File: src/rtl/wb_fsm_burst_pkg.sv
// wb_fsm_burst_pkg: shared encodings and burst-length decode for the burst port FSM
package wb_fsm_burst_pkg;
  localparam logic [2:0] CTI_CLASSIC = 3'b000;
  localparam logic [2:0] CTI_INC     = 3'b010;
  localparam logic [2:0] CTI_EOB     = 3'b111;
  localparam logic [1:0] BTE_LIN     = 2'b00;
  localparam logic [1:0] BTE_WRAP4   = 2'b01;
  localparam logic [1:0] BTE_WRAP8   = 2'b10;
  localparam logic [1:0] BTE_WRAP16  = 2'b11;
  localparam logic [1:0] ST_IDLE     = 2'd0;
  localparam logic [1:0] ST_WR       = 2'd1;
  localparam logic [1:0] ST_RD       = 2'd2;
  localparam logic [1:0] ST_FE       = 2'd3;
  // Beats in a burst; 0 marks an open-ended linear burst, unknown cycle types act as classic
  function automatic logic [4:0] decode_len(input logic [2:0] cti, input logic [1:0] bte);
    return cti != CTI_INC ? 5'd1 :
           bte == BTE_WRAP4 ? 5'd4 :
           bte == BTE_WRAP8 ? 5'd8 :
           bte == BTE_WRAP16 ? 5'd16 : 5'd0;
  endfunction
endpackage

File: src/rtl/wb_ack_delay.sv
// wb_ack_delay: fixed-depth shift register aligning read acks with read-data latency
module wb_ack_delay #(
  parameter int DEPTH = 1
) (
  input  logic wb_clk,
  input  logic wb_rst,
  input  logic clr_i,
  input  logic d_i,
  output logic q_o,
  output logic empty_o
);
  logic [DEPTH-1:0] sr_q, sr_d;
  assign sr_d = clr_i ? '0 : DEPTH'({sr_q, d_i});
  assign q_o = sr_q[DEPTH-1];
  assign empty_o = ~|sr_q;
  // Shift one stage per clock; clear discards every in-flight ack at once
  always_ff @(posedge wb_clk or posedge wb_rst)
    if (wb_rst) sr_q <= '0;
    else sr_q <= sr_d;
endmodule

File: src/rtl/wb_fsm_burst.sv
// wb_fsm_burst: Wishbone B4 pipelined slave controller bridging bursts to egress/ingress FIFOs
module wb_fsm_burst
  import wb_fsm_burst_pkg::*;
#(
  parameter int RD_LAT = 1,
  parameter int CNT_W  = 5
) (
  input  logic             wb_clk,
  input  logic             wb_rst,
  input  logic             cyc_i,
  input  logic             stb_i,
  input  logic             we_i,
  input  logic [2:0]       cti_i,
  input  logic [1:0]       bte_i,
  input  logic             stall_i,
  output logic             stall_o,
  output logic             ack_o,
  output logic             egress_fifo_we,
  input  logic             egress_fifo_full,
  output logic             ingress_fifo_re,
  input  logic             ingress_fifo_empty,
  output logic [CNT_W-1:0] burst_len_o,
  output logic             state_idle
);
  localparam logic [CNT_W-1:0] ONE = CNT_W'(1);
  logic [1:0] state_q, state_d;
  logic [CNT_W-1:0] rem_q, rem_d, len_q, len_d, iss_q, iss_d, ackc_q, ackc_d, dec_len;
  logic req, wr_go, rd_go, eob, open_q, pipe_q, pipe_empty, clr;
  assign req = cyc_i & stb_i & ~wb_rst;
  assign eob = cti_i == CTI_EOB;
  assign open_q = len_q == '0;
  assign dec_len = CNT_W'(decode_len(cti_i, bte_i));
  assign wr_go = req & ~egress_fifo_full & ~stall_i;
  assign rd_go = req & ~ingress_fifo_empty & ~stall_i & (open_q | (iss_q < len_q));
  assign state_idle = state_q == ST_IDLE;
  wb_ack_delay #(.DEPTH(RD_LAT)) u_ack_delay (
    .wb_clk (wb_clk),
    .wb_rst (wb_rst),
    .clr_i  (clr),
    .d_i    (ingress_fifo_re),
    .q_o    (pipe_q),
    .empty_o(pipe_empty)
  );
  // Next-state, counters and all handshake strobes; default is a stalled, silent port
  always_comb begin
    state_d = state_q;
    rem_d = rem_q;
    len_d = len_q;
    iss_d = iss_q;
    ackc_d = ackc_q;
    stall_o = 1'b1;
    ack_o = 1'b0;
    egress_fifo_we = 1'b0;
    ingress_fifo_re = 1'b0;
    burst_len_o = '0;
    clr = 1'b0;
    case (state_q)
      ST_IDLE: if (wr_go) begin
        egress_fifo_we = 1'b1;
        stall_o = 1'b0;
        burst_len_o = dec_len;
        len_d = dec_len;
        rem_d = dec_len - ONE;
        iss_d = '0;
        ackc_d = '0;
        ack_o = we_i;
        state_d = !we_i ? ST_RD : dec_len == ONE ? ST_IDLE : ST_WR;
      end
      ST_WR: if (!cyc_i) state_d = ST_IDLE;
      else if (wr_go) begin
        egress_fifo_we = 1'b1;
        stall_o = 1'b0;
        ack_o = 1'b1;
        rem_d = rem_q - ONE;
        state_d = ((!open_q && rem_q == ONE) || eob) ? ST_IDLE : ST_WR;
      end
      ST_RD: if (!cyc_i) begin
        state_d = ST_FE;
        clr = 1'b1;
      end else begin
        ingress_fifo_re = rd_go;
        stall_o = ~rd_go;
        iss_d = iss_q + CNT_W'(rd_go);
        ack_o = pipe_q & stb_i;
        ackc_d = ackc_q + CNT_W'(ack_o);
        state_d = !ack_o ? ST_RD : open_q ? (eob ? ST_FE : ST_RD) :
                  ackc_q == len_q - ONE ? ST_IDLE : ST_RD;
      end
      default: begin
        ingress_fifo_re = ~ingress_fifo_empty & ~stall_i & ~wb_rst;
        state_d = (ingress_fifo_empty & pipe_empty) ? ST_IDLE : ST_FE;
      end
    endcase
  end
  // State and counter registers
  always_ff @(posedge wb_clk or posedge wb_rst)
    if (wb_rst) begin
      state_q <= ST_IDLE;
      rem_q <= '0;
      len_q <= '0;
      iss_q <= '0;
      ackc_q <= '0;
    end else begin
      state_q <= state_d;
      rem_q <= rem_d;
      len_q <= len_d;
      iss_q <= iss_d;
      ackc_q <= ackc_d;
    end
endmodule

File: config.mk
export PLATFORM = asap7
export DESIGN_NAME = wb_fsm_burst
export DESIGN_NICKNAME = d
export VERILOG_FILES = /design/src/rtl/wb_fsm_burst_pkg.sv /design/src/rtl/wb_ack_delay.sv /design/src/rtl/wb_fsm_burst.sv
export SDC_FILE = /design/constraint.sdc
export NUM_CORES = 1
export LEC_CHECK = 0
export ABC_AREA = 1
export BUFFER_PORTS_ARGS = -buffer_cell BUFx4_ASAP7_75t_R
export CORE_ASPECT_RATIO = 1.25
export CORE_MARGIN = 1
export CORE_UTILIZATION = 25
export CORNER = TC
export DETAILED_ROUTE_END_ITERATION = 16
export RECOVER_POWER = 100
export REMOVE_ABC_BUFFERS = 1
export SYNTH_ARGS = -nofsm -noshare
export SYNTH_HDL_FRONTEND = slang
export SYNTH_SLANG_ARGS = --single-unit
File: constraint.sdc
# times in ps, capacitances in fF
create_clock -name wb_clk -period 423 [get_ports wb_clk]
set_clock_uncertainty 20 [all_clocks]
set_input_delay 84.6 -clock wb_clk [delete_from_list [all_inputs] [get_ports wb_clk]]
set_output_delay 84.6 -clock wb_clk [all_outputs]
set_load 0.5 [all_outputs]
==> flow_metrics.env, run 1 <==
export IMPL_io_buffers=21
export IMPL_grt_pass1_vias=1776
export IMPL_drt_total_wl_um=491
export IMPL_max_slew_worst_pin_slew_ps=103
export IMPL_mostFrequentLayoutCells="INVx1 (30), BUFx4 (24), NOR2x1 (22), DFFASRHQNx1 (22), TIEHIx1 (22)"
export IMPL_core_area_sq_um=95.1
export IMPL_swShare=0.356
export IMPL_drv_cap=0
export IMPL_ir_drop_v=0.00135
export IMPL_die_area_sq_um=142
export IMPL_slew_violations=0
export IMPL_synth_area_per_cell_sq_um=0.126
export IMPL_drive_above_1_share=0.282
export IMPL_async_reset_ff_frac=1.00
export IMPL_reg2regPathDepth=8
export IMPL_ys_types=33
export IMPL_htreeDepth=1
export IMPL_end_kind="output port"
export IMPL_cts_buffers=3
export IMPL_ys_seq_elements=22
export IMPL_cts_root_buffer="BUFx4"
export IMPL_ios=23
export IMPL_min_path_type="reg -> reg"
export IMPL_route_m3_wl_um=268
export IMPL_antenna_cells=0
export IMPL_cts_hold_buf=0
export IMPL_grt_setup_unrepaired="no"
export IMPL_holdPathStages=1
export IMPL_hold_viol=0
export IMPL_max_slew_margin=0.678
export IMPL_yosysTopAreaCellShare=0.341
export IMPL_die_width_um=10.8
export IMPL_drtIter0Drc=23
export IMPL_ys_top_cells_by_area="DFFASRHQNx1 (34%), AO21x1 (7.2%), NOR2x1 (7.2%), INVx1 (5.4%), NAND2x1 (5.4%)"
export IMPL_p_switching_uw=54.3
export IMPL_cts_buffer_depth=2
export IMPL_p_comb_frac=0.370
export IMPL_post_drt_wl_per_cell_um=1.50
export IMPL_mostFrequentLayoutCell="INVx1"
export IMPL_multiInputGateArea_sq_um=13.6
export IMPL_power_leakage_nw=23.6
export IMPL_regArea_sq_um=8.34
export IMPL_gp_congestion=0.529
export IMPL_routed_wl_m4_um=25
export IMPL_grt_use_total=0.0441
export IMPL_fin_nets=262
export IMPL_netlist_instances=194
export IMPL_max_freq_ghz=2.49
export IMPL_grt_first_pass_wirelength_um=815
export IMPL_nFillCells=488
export IMPL_path_clk_slew_ps=25
export IMPL_finalCritPeriodShare=0.951
export IMPL_arrival_ps=298
export IMPL_gr_total_overflow=0
export IMPL_drcViolationCount=0
export IMPL_drt_m2_wl_um=184
export IMPL_period_needed_ps=402
export IMPL_clock_latency_ps=54
export IMPL_ys_flop_type="DFFASRHQNx1"
export IMPL_setup_tns_ps=0
export IMPL_power_frac_clock=0.268
export IMPL_cts_tree="built"
export IMPL_syn2layout_area_growth_pct=24.6
export IMPL_yosys_warnings=1
export IMPL_power_frac_seq=0.362
export IMPL_internal_power_uw=98.4
export IMPL_rows=40
export IMPL_grt_max_degree=24
export IMPL_cp_max_fo=3
export IMPL_first_pass_iters=3
export IMPL_clkSinkCount=22
export IMPL_startpoint_type="flop"
export IMPL_path_class="reg -> out"
export IMPL_status="finished clean"
export IMPL_routed_via_density=5.35
export IMPL_netlist_area_sq_um=24.5
export IMPL_cp_required_ps=318
export IMPL_yosys_area_top_type="DFFASRHQNx1"
export IMPL_dr_total_vias=1755
export IMPL_drtAntennaViolNets=0
export IMPL_finalSetupViolCount=0
export IMPL_power_density_nw_per_um2=5010
export IMPL_ys_seq_area_frac=0.341
export IMPL_die_h_um=13.1
export IMPL_start_util=0.257
export IMPL_whs_ps=38.6
export IMPL_hpwl_um=402
## sequential cells by signal (all words and copies together) (netlist names)
register / cells
iss_q: 5
rem_q: 5
ackc_q: 5
u_ack_delay.q_o: 1
state_q: 2
len_q: 4
## power groups by stage
stage                     registers [mW]  logic (mW)  clock network (mW)
after floorplan                   0.0568      0.0402                   0
after global placement            0.0576      0.0488                   0
after detailed placement          0.0577      0.0491                   0
after CTS                         0.0557      0.0522              0.0412
after global routing              0.0559      0.0594              0.0434
final                             0.0553      0.0565              0.0409
## through the flow
step,util,worst slack (ps),power (mW),instance area [sq um],std cells
after CTS,0.319,0.972,0.149,30.4,322
after floorplan,-,33.9,0.0971,24.8,210
final,0.321,20.6,0.153,30.5,328
after detailed placement,0.312,44.3,0.107,29.6,315
after global routing,0.321,7.80,0.159,30.5,328
after global placement,0.312,46.6,0.106,29.6,315
## cells in the mapped netlist (2+ instances only)
| cell | number |
|---|---|
| AND3x1 | 9 |
| AO221x1 | 2 |
| AND3x4 | 2 |
| BUFx6f | 3 |
| AOI21x1 | 7 |
| NAND2x1 | 15 |
| OAI21x1 | 8 |
| AND4x1 | 6 |
| NAND3x1 | 2 |
| AO21x1 | 20 |
| NOR2x1 | 20 |
| INVx2 | 2 |
| NOR3x1 | 2 |
| AO32x1 | 2 |
| BUFx2 | 2 |
| XOR2x2 | 5 |
| NOR2x2 | 6 |
| AND2x2 | 10 |
| DFFASRHQNx1 | 22 |
| OR3x1 | 3 |
| OA21x2 | 5 |
| INVx1 | 30 |
## timing repair
item	CTS	global route
setup endpoints to repair	1	1
gates resized for setup	0	3
pin swaps	1	2
cloned	0	0
setup buffers	3	6
## logic make-up (layout without fill, tap and decap cells)
logic type | after synthesis | after routing | synth area share
flip-flops | 22 | 22 | 0.341
other | 2 | 23 | 0.00358
AND/OR/NAND/NOR | 79 | 79 | 0.328
XOR/XNOR | 6 | 6 | 0.0393
AO/OA/AOI/OAI | 47 | 47 | 0.203
buffers and inverters | 38 | 71 | 0.0852
## worst max-delay path, stage by stage (launching register included)
cell	delay [ps]
DFFASRHQNx1	72
INVx2	17
NAND2x1	16
NAND3x1	22
NOR2x1	16
OAI21x1	20
INVx1	15
AO32x1	36
BUFx4	28
## final timing paths
kind / startpoint / slack, ps / endpoint
setup / recovery: iss_q[4]$_DFFE_PP0P_ / 21 / ingress_fifo_re
hold / removal: rem_q[3]$_DFFE_PP0P_ / 39 / rem_q[3]$_DFFE_PP0P_
setup reg to reg: state_q[0]$_DFFE_PP0P_ / 64 / iss_q[4]$_DFFE_PP0P_
hold reg to reg: rem_q[3]$_DFFE_PP0P_ / 39 / rem_q[3]$_DFFE_PP0P_
max in group asynchronous: wb_rst / 290 / rem_q[3]$_DFFE_PP0P_
min in group asynchronous: wb_rst / 66 / iss_q[0]$_DFFE_PP0P_
## metal layers
metal	GRT usage	up-vias	part of all wire
M1	-	717	-
M2	0.0890	960	0.37
M3	0.102	59	0.55
M4	0.0100	19	0.051
M5	0.0113	0	0.026
M6	0	0	0
M7	0	-	0
## area by class of cell
| class | count | area share |
|---|---|---|
| Timing Repair Buffer | 34 | 0.106 |
| Sequential cell | 22 | 0.274 |
| Clock buffer | 4 | 0.0158 |
| Multi-Input combinational cell | 132 | 0.446 |
| Tie cell | 23 | 0.0330 |
| Tap cell | 80 | 0.0766 |
| Inverter | 33 | 0.0488 |
Note: power is estimated with default switching activity, not from simulation.
==> run 2: changes to the inputs <==
==> constraint.sdc (replaced) <==
# times in ps, capacitances in fF
create_clock -name wb_clk -period 420 [get_ports wb_clk]
set_clock_uncertainty 20 [all_clocks]
set_input_delay 84 -clock wb_clk [delete_from_list [all_inputs] [get_ports wb_clk]]
set_output_delay 84 -clock wb_clk [all_outputs]
set_load 0.5 [all_outputs]
==> run 2 against run 1 <==
  * Combinational power hardly changed
  * Worst setup slack worse by 2.4 ps
  * Critical path depth stayed put
  * Die area stayed put
  * Sequential cell count stayed put
  * Non-clock buffer count stayed put
  * Critical endpoint unchanged
  * First-iteration DRC count is 83% higher
  * Utilization is 0.061 points lower
  * Count of clock-buffer cells in the layout stayed put
  * Global-route usage is 0.091 points higher
==> flow_metrics.env, run 2 (same netlist as run 1, synthesis figures left out) <==
export IMPL_status="finished clean"
export IMPL_die_area_sq_um=142
export IMPL_crit_chain="NAND2x1, NOR2x1, NAND2x1, NAND2x1, OAI21x1, INVx1, AO32x1, BUFx4"
export IMPL_place_ws_ps=43.1
export IMPL_fin_ws_ps=18.2
export IMPL_slew_violations=0
export IMPL_fin_nets=262
export IMPL_max_slew_margin=0.677
export IMPL_cp_max_fo=3
export IMPL_finalCritPeriodShare=0.957
export IMPL_reg2regPathDepth=9
export IMPL_mostFrequentLayoutCell="INVx1"
export IMPL_slowest_delay_ps=68
export IMPL_path_clk_slew_ps=24
export IMPL_cp_required_ps=316
export IMPL_grt_max_degree=24
export IMPL_mostFrequentLayoutCells="INVx1 (30), BUFx4 (24), NOR2x1 (23), DFFASRHQNx1 (22), TIEHIx1 (22)"
export IMPL_hold_viol=0
export IMPL_cts_buffer_depth=2
export IMPL_startpoint_type="flop"
export IMPL_min_path_type="reg -> reg"
export IMPL_die_width_um=10.8
export IMPL_antenna_cells=0
export IMPL_hold_start="rem_q[3]$_DFFE_PP0P_"
export IMPL_core_area_sq_um=95.1
export IMPL_drtIter0Drc=42
export IMPL_io_buffers=21
export IMPL_r2r_start="state_q[0]$_DFFE_PP0P_"
export IMPL_regToRegEndpoint="iss_q[3]$_DFFE_PP0P_"
export IMPL_grt_use_total=0.0450
export IMPL_first_pass_iters=3
export IMPL_die_h_um=13.1
export IMPL_whs_endpoint="rem_q[3]$_DFFE_PP0P_"
export IMPL_nFillCells=479
export IMPL_drcViolationCount=0
export IMPL_power_total_uw=153
export IMPL_clkSinkCount=22
export IMPL_drive_above_1_share=0.278
export IMPL_power_leakage_nw=23.5
export IMPL_drtAntennaViolNets=0
export IMPL_power_density_nw_per_um2=5030
export IMPL_cts_buffers=3
export IMPL_end_kind="output port"
export IMPL_start_util=0.257
export IMPL_drv_cap=0
export IMPL_critPathSlowestCell="DFFASRHQNx1"
export IMPL_drt_total_wl_um=509
export IMPL_arrival_ps=298
export IMPL_period_needed_ps=402
export IMPL_grt_setup_unrepaired="no"
export IMPL_path_class="reg -> out"
export IMPL_ios=23
export IMPL_post_drt_wl_per_cell_um=1.55
export IMPL_max_freq_ghz=2.49
export IMPL_cpMostUsedCell="NAND2x1"
export IMPL_ff2ff_setup_slack_ps=60
export IMPL_grt_first_pass_wirelength_um=820
export IMPL_clock_latency_ps=53
export IMPL_gp_congestion=0.521
export IMPL_holdPathStages=1
export IMPL_reg_top3="ackc_q x5, iss_q x5, rem_q x5"
export IMPL_hpwl_um=419
export IMPL_gr_total_overflow=0
export IMPL_finalSetupViolCount=0
export IMPL_cts_root_buffer="BUFx4"
export IMPL_setup_tns_ps=0
export IMPL_dr_total_vias=1803
export IMPL_syn2layout_area_growth_pct=24.3
export IMPL_cts_tree="built"
export IMPL_grt_pass1_vias=1797
export IMPL_rows=40
export IMPL_ir_drop_v=0.00141
export IMPL_routed_via_density=5.50
export IMPL_max_slew_worst_pin_slew_ps=103
export IMPL_htreeDepth=1
-- run 2: cell types whose count changed in the layout (fill, tap and decap cells not counted) --
cell and change:
NOR2x1 +1, NOR2x2 -1
-- run 2: layer usage --
layer	track usage	routed length [um]	share of wire
M2	0.0886	181	0.36
M3	0.106	285	0.56
M4	0.00919	28	0.055
M5	0.0131	14	0.028
M6	0	0	0
M7	0	0	0
-- run 2: what timing repair did --
item,4_1_cts,5_1_grt
gates resized for setup,0,3
pin swaps,1,2
setup buffers,3,6
setup endpoints to repair,1,1
hold buffers,0,0
-- run 2: where the power goes --
| part | internal [mW] | switching, mW |
|---|---|---|
| sequential | 0.0488 | 0.00695 |
| clock | 0.0209 | 0.0194 |
| combinational | 0.0293 | 0.0274 |
-- run 2: final cells by class --
class                           count  area (sq um)  area share
Multi-Input combinational cell    132          13.5       0.445
Sequential cell                    22          8.34       0.274
Timing Repair Buffer               34          3.22       0.106
Tap cell                           80          2.33      0.0767
Inverter                           33          1.49      0.0489
Tie cell                           23          1.01      0.0331
Clock buffer                        4         0.481      0.0158
-- run 2: worst max path at each step --
stage / from / to / slack (ps) / depth (start not counted)
after floorplan: wb_rst / burst_len_o[0] / 32 / 5
final: len_q[0]$_DFFE_PP0P_ / ingress_fifo_re / 18 / 8
after global routing: len_q[0]$_DFFE_PP0P_ / ingress_fifo_re / 9 / 8
after CTS: iss_q[2]$_DFFE_PP0P_ / ingress_fifo_re / 0.4 / 8
after global placement: wb_rst / ack_o / 46 / 8
after detailed placement: len_q[0]$_DFFE_PP0P_ / ingress_fifo_re / 43 / 8
-- run 2: critical path, delay by kind of cell, from the launching register on --
kind	cells	cell delay, ps
and+or+nand+nor	4	78
buffers and inverters	2	43
AOI/OAI and AO/OA	2	55
DFF	1	68
-- run 2: metrics by stage --
stage	hold WS, ps	util	cell area [sq um]	instances
2_1_floorplan	36.9	-	24.8	210
3_3_place_gp	39.3	0.312	29.6	315
3_5_place_dp	39.7	0.312	29.6	315
4_1_cts	38.9	0.319	30.4	322
5_1_grt	39.4	0.320	30.4	328
6_report	39.3	0.320	30.4	328
==> run 3: changes to the inputs <==
--- a/config.mk
+++ b/config.mk
@@ -6,12 +6,13 @@
 export NUM_CORES = 1
 export LEC_CHECK = 0
 export ABC_AREA = 1
-export BUFFER_PORTS_ARGS = -buffer_cell BUFx4_ASAP7_75t_R
+export BUFFER_PORTS_ARGS = -buffer_cell BUFx2_ASAP7_75t_R
 export CORE_ASPECT_RATIO = 1.25
 export CORE_MARGIN = 1
 export CORE_UTILIZATION = 25
 export CORNER = TC
 export DETAILED_ROUTE_END_ITERATION = 16
+export GPL_TIMING_DRIVEN = 0
 export RECOVER_POWER = 100
 export REMOVE_ABC_BUFFERS = 1
 export SYNTH_ARGS = -nofsm -noshare
==> run 3 against run 2 <==
  * Count of clock-buffer cells in the layout unchanged
  * Wire length decreased by 2.9%
  * Final cell count fell by 1.2%
  * Worst setup slack worse by 4.5 ps
  * First-iteration DRC count shrank 21%
  * Total power shrank 1.5%
  * Non-clock buffer count is 4 lower
  * Largest power group is now sequential cells
  * Sequential share of layout area grew 0.80 points
==> flow_metrics.env, run 3 (same netlist as run 1, synthesis figures left out) <==
export IMPL_status="finished clean"
export IMPL_drcViolationCount=0
export IMPL_arrival_ps=302
export IMPL_antenna_cells=0
export IMPL_gr_total_overflow=0
export IMPL_cts_tree="built"
export IMPL_cts_hold_buf=0
export IMPL_drtIter0Drc=33
export IMPL_clock_latency_ps=53
export IMPL_cp_required_ps=316
export IMPL_grt_max_degree=25
export IMPL_die_h_um=13.1
export IMPL_core_area_sq_um=95.1
export IMPL_power_density_nw_per_um2=5100
export IMPL_path_clk_slew_ps=24
export IMPL_syn2layout_area_growth_pct=20.8
export IMPL_drt_total_wl_um=494
export IMPL_clkSinkCount=22
export IMPL_start_util=0.257
export IMPL_max_slew_margin=0.765
export IMPL_grt_first_pass_wirelength_um=798
export IMPL_post_drt_wl_per_cell_um=1.52
export IMPL_min_path_type="in -> async"
export IMPL_cts_buffer_depth=2
export IMPL_cp_max_fo=24
export IMPL_end_kind="output port"
export IMPL_drv_cap=0
export IMPL_power_leakage_nw=21.7
export IMPL_rows=40
export IMPL_first_pass_iters=4
export IMPL_fin_nets=258
export IMPL_mostFrequentLayoutCells="INVx1 (30), NOR2x1 (23), DFFASRHQNx1 (22), TIEHIx1 (22), BUFx2 (22)"
export IMPL_grt_setup_unrepaired="no"
export IMPL_period_needed_ps=406
export IMPL_ir_drop_v=0.00142
export IMPL_startpoint_type="input pin"
export IMPL_grt_pass1_vias=1739
export IMPL_slew_violations=0
export IMPL_final_cells=324
export IMPL_power_total_uw=151
export IMPL_mostFrequentLayoutCell="INVx1"
export IMPL_hold_viol=0
export IMPL_grt_use_total=0.0434
export IMPL_max_freq_ghz=2.46
export IMPL_reg_top3="ackc_q x5, iss_q x5, rem_q x5"
export IMPL_io_buffers=21
export IMPL_path_class="in -> out"
export IMPL_ios=23
export IMPL_cts_buffers=3
export IMPL_drive_above_1_share=0.270
export IMPL_dp_cells=311
export IMPL_htreeDepth=1
export IMPL_routed_via_density=5.35
export IMPL_finalSetupViolCount=0
export IMPL_dr_total_vias=1732
export IMPL_cts_root_buffer="BUFx4"
export IMPL_hpwl_um=399
export IMPL_die_width_um=10.8
export IMPL_die_area_sq_um=142
export IMPL_max_slew_worst_pin_slew_ps=75.3
export IMPL_finalCritPeriodShare=0.967
export IMPL_drtAntennaViolNets=0
export IMPL_gp_congestion=0.508
[run 3: critical path, stage by stage]
cell and delay (ps):
BUFx2 19, INVx4 23, AND3x1 43, AND3x2 50, INVx3 27, NOR2x1 20
BUFx2 22
[run 3: metal layers]
layer | track usage | up-vias | wire, um
M1 | - | 709 | -
M2 | 0.0844 | 951 | 186
M3 | 0.102 | 55 | 266
M4 | 0.00975 | 17 | 24
M5 | 0.0119 | 0 | 16
M6 | 0 | 0 | 0
M7 | 0 | - | 0
[run 3: final timing paths]
path | startpoint | end | slack [ps] | depth (start not counted)
setup / recovery | wb_rst | burst_len_o[0] | 14 | 7
hold / removal | wb_rst | iss_q[2]$_DFFE_PP0P_ | 15 | 2
setup reg to reg | state_q[0]$_DFFE_PP0P_ | iss_q[3]$_DFFE_PP0P_ | 77 | 8
hold reg to reg | rem_q[3]$_DFFE_PP0P_ | rem_q[3]$_DFFE_PP0P_ | 38 | 1
max in group asynchronous | wb_rst | iss_q[1]$_DFFE_PP0P_ | 338 | 2
min in group wb_clk | rem_q[3]$_DFFE_PP0P_ | rem_q[3]$_DFFE_PP0P_ | 38 | 1
[run 3: cell type report]
type                    count  area [sq um]
inverters                  33          1.53
flip-flops and latches     22          8.34
well taps                  80          2.33
clock buffers               4         0.481
tie cells                  23          1.01
fillers                   480          65.5
repair buffers             30          2.30
multi-input cells         132          13.6
[run 3: report_power, final]
part	switching [mW]	internal, mW	total [mW]
logic	0.0269	0.0278	0.0547
registers	0.00688	0.0488	0.0557
clock network	0.0193	0.0209	0.0403
total	0.0531	0.0975	0.151
[run 3: timing repair]
item                       in CTS  in global routing
setup endpoints to repair       6                  2
hold endpoints to repair        0                  0
setup buffers                   4                  5
gates resized for setup         4                  1
pin swaps                       1                  1
[run 3: per-stage QoR]
stage	instance area [sq um]	setup TNS (ps)	worst slack, ps	utilization	hold slack [ps]
after global placement	28.7	-102	-62.7	0.302	38.8
after floorplan	24.8	0	32.1	-	36.9
final	29.6	0	13.7	0.311	14.9
after CTS	29.6	0	3.38	0.311	22.6
after detailed placement	28.7	-102	-61.0	0.302	39.7
after global routing	29.6	0	1.94	0.311	13.4
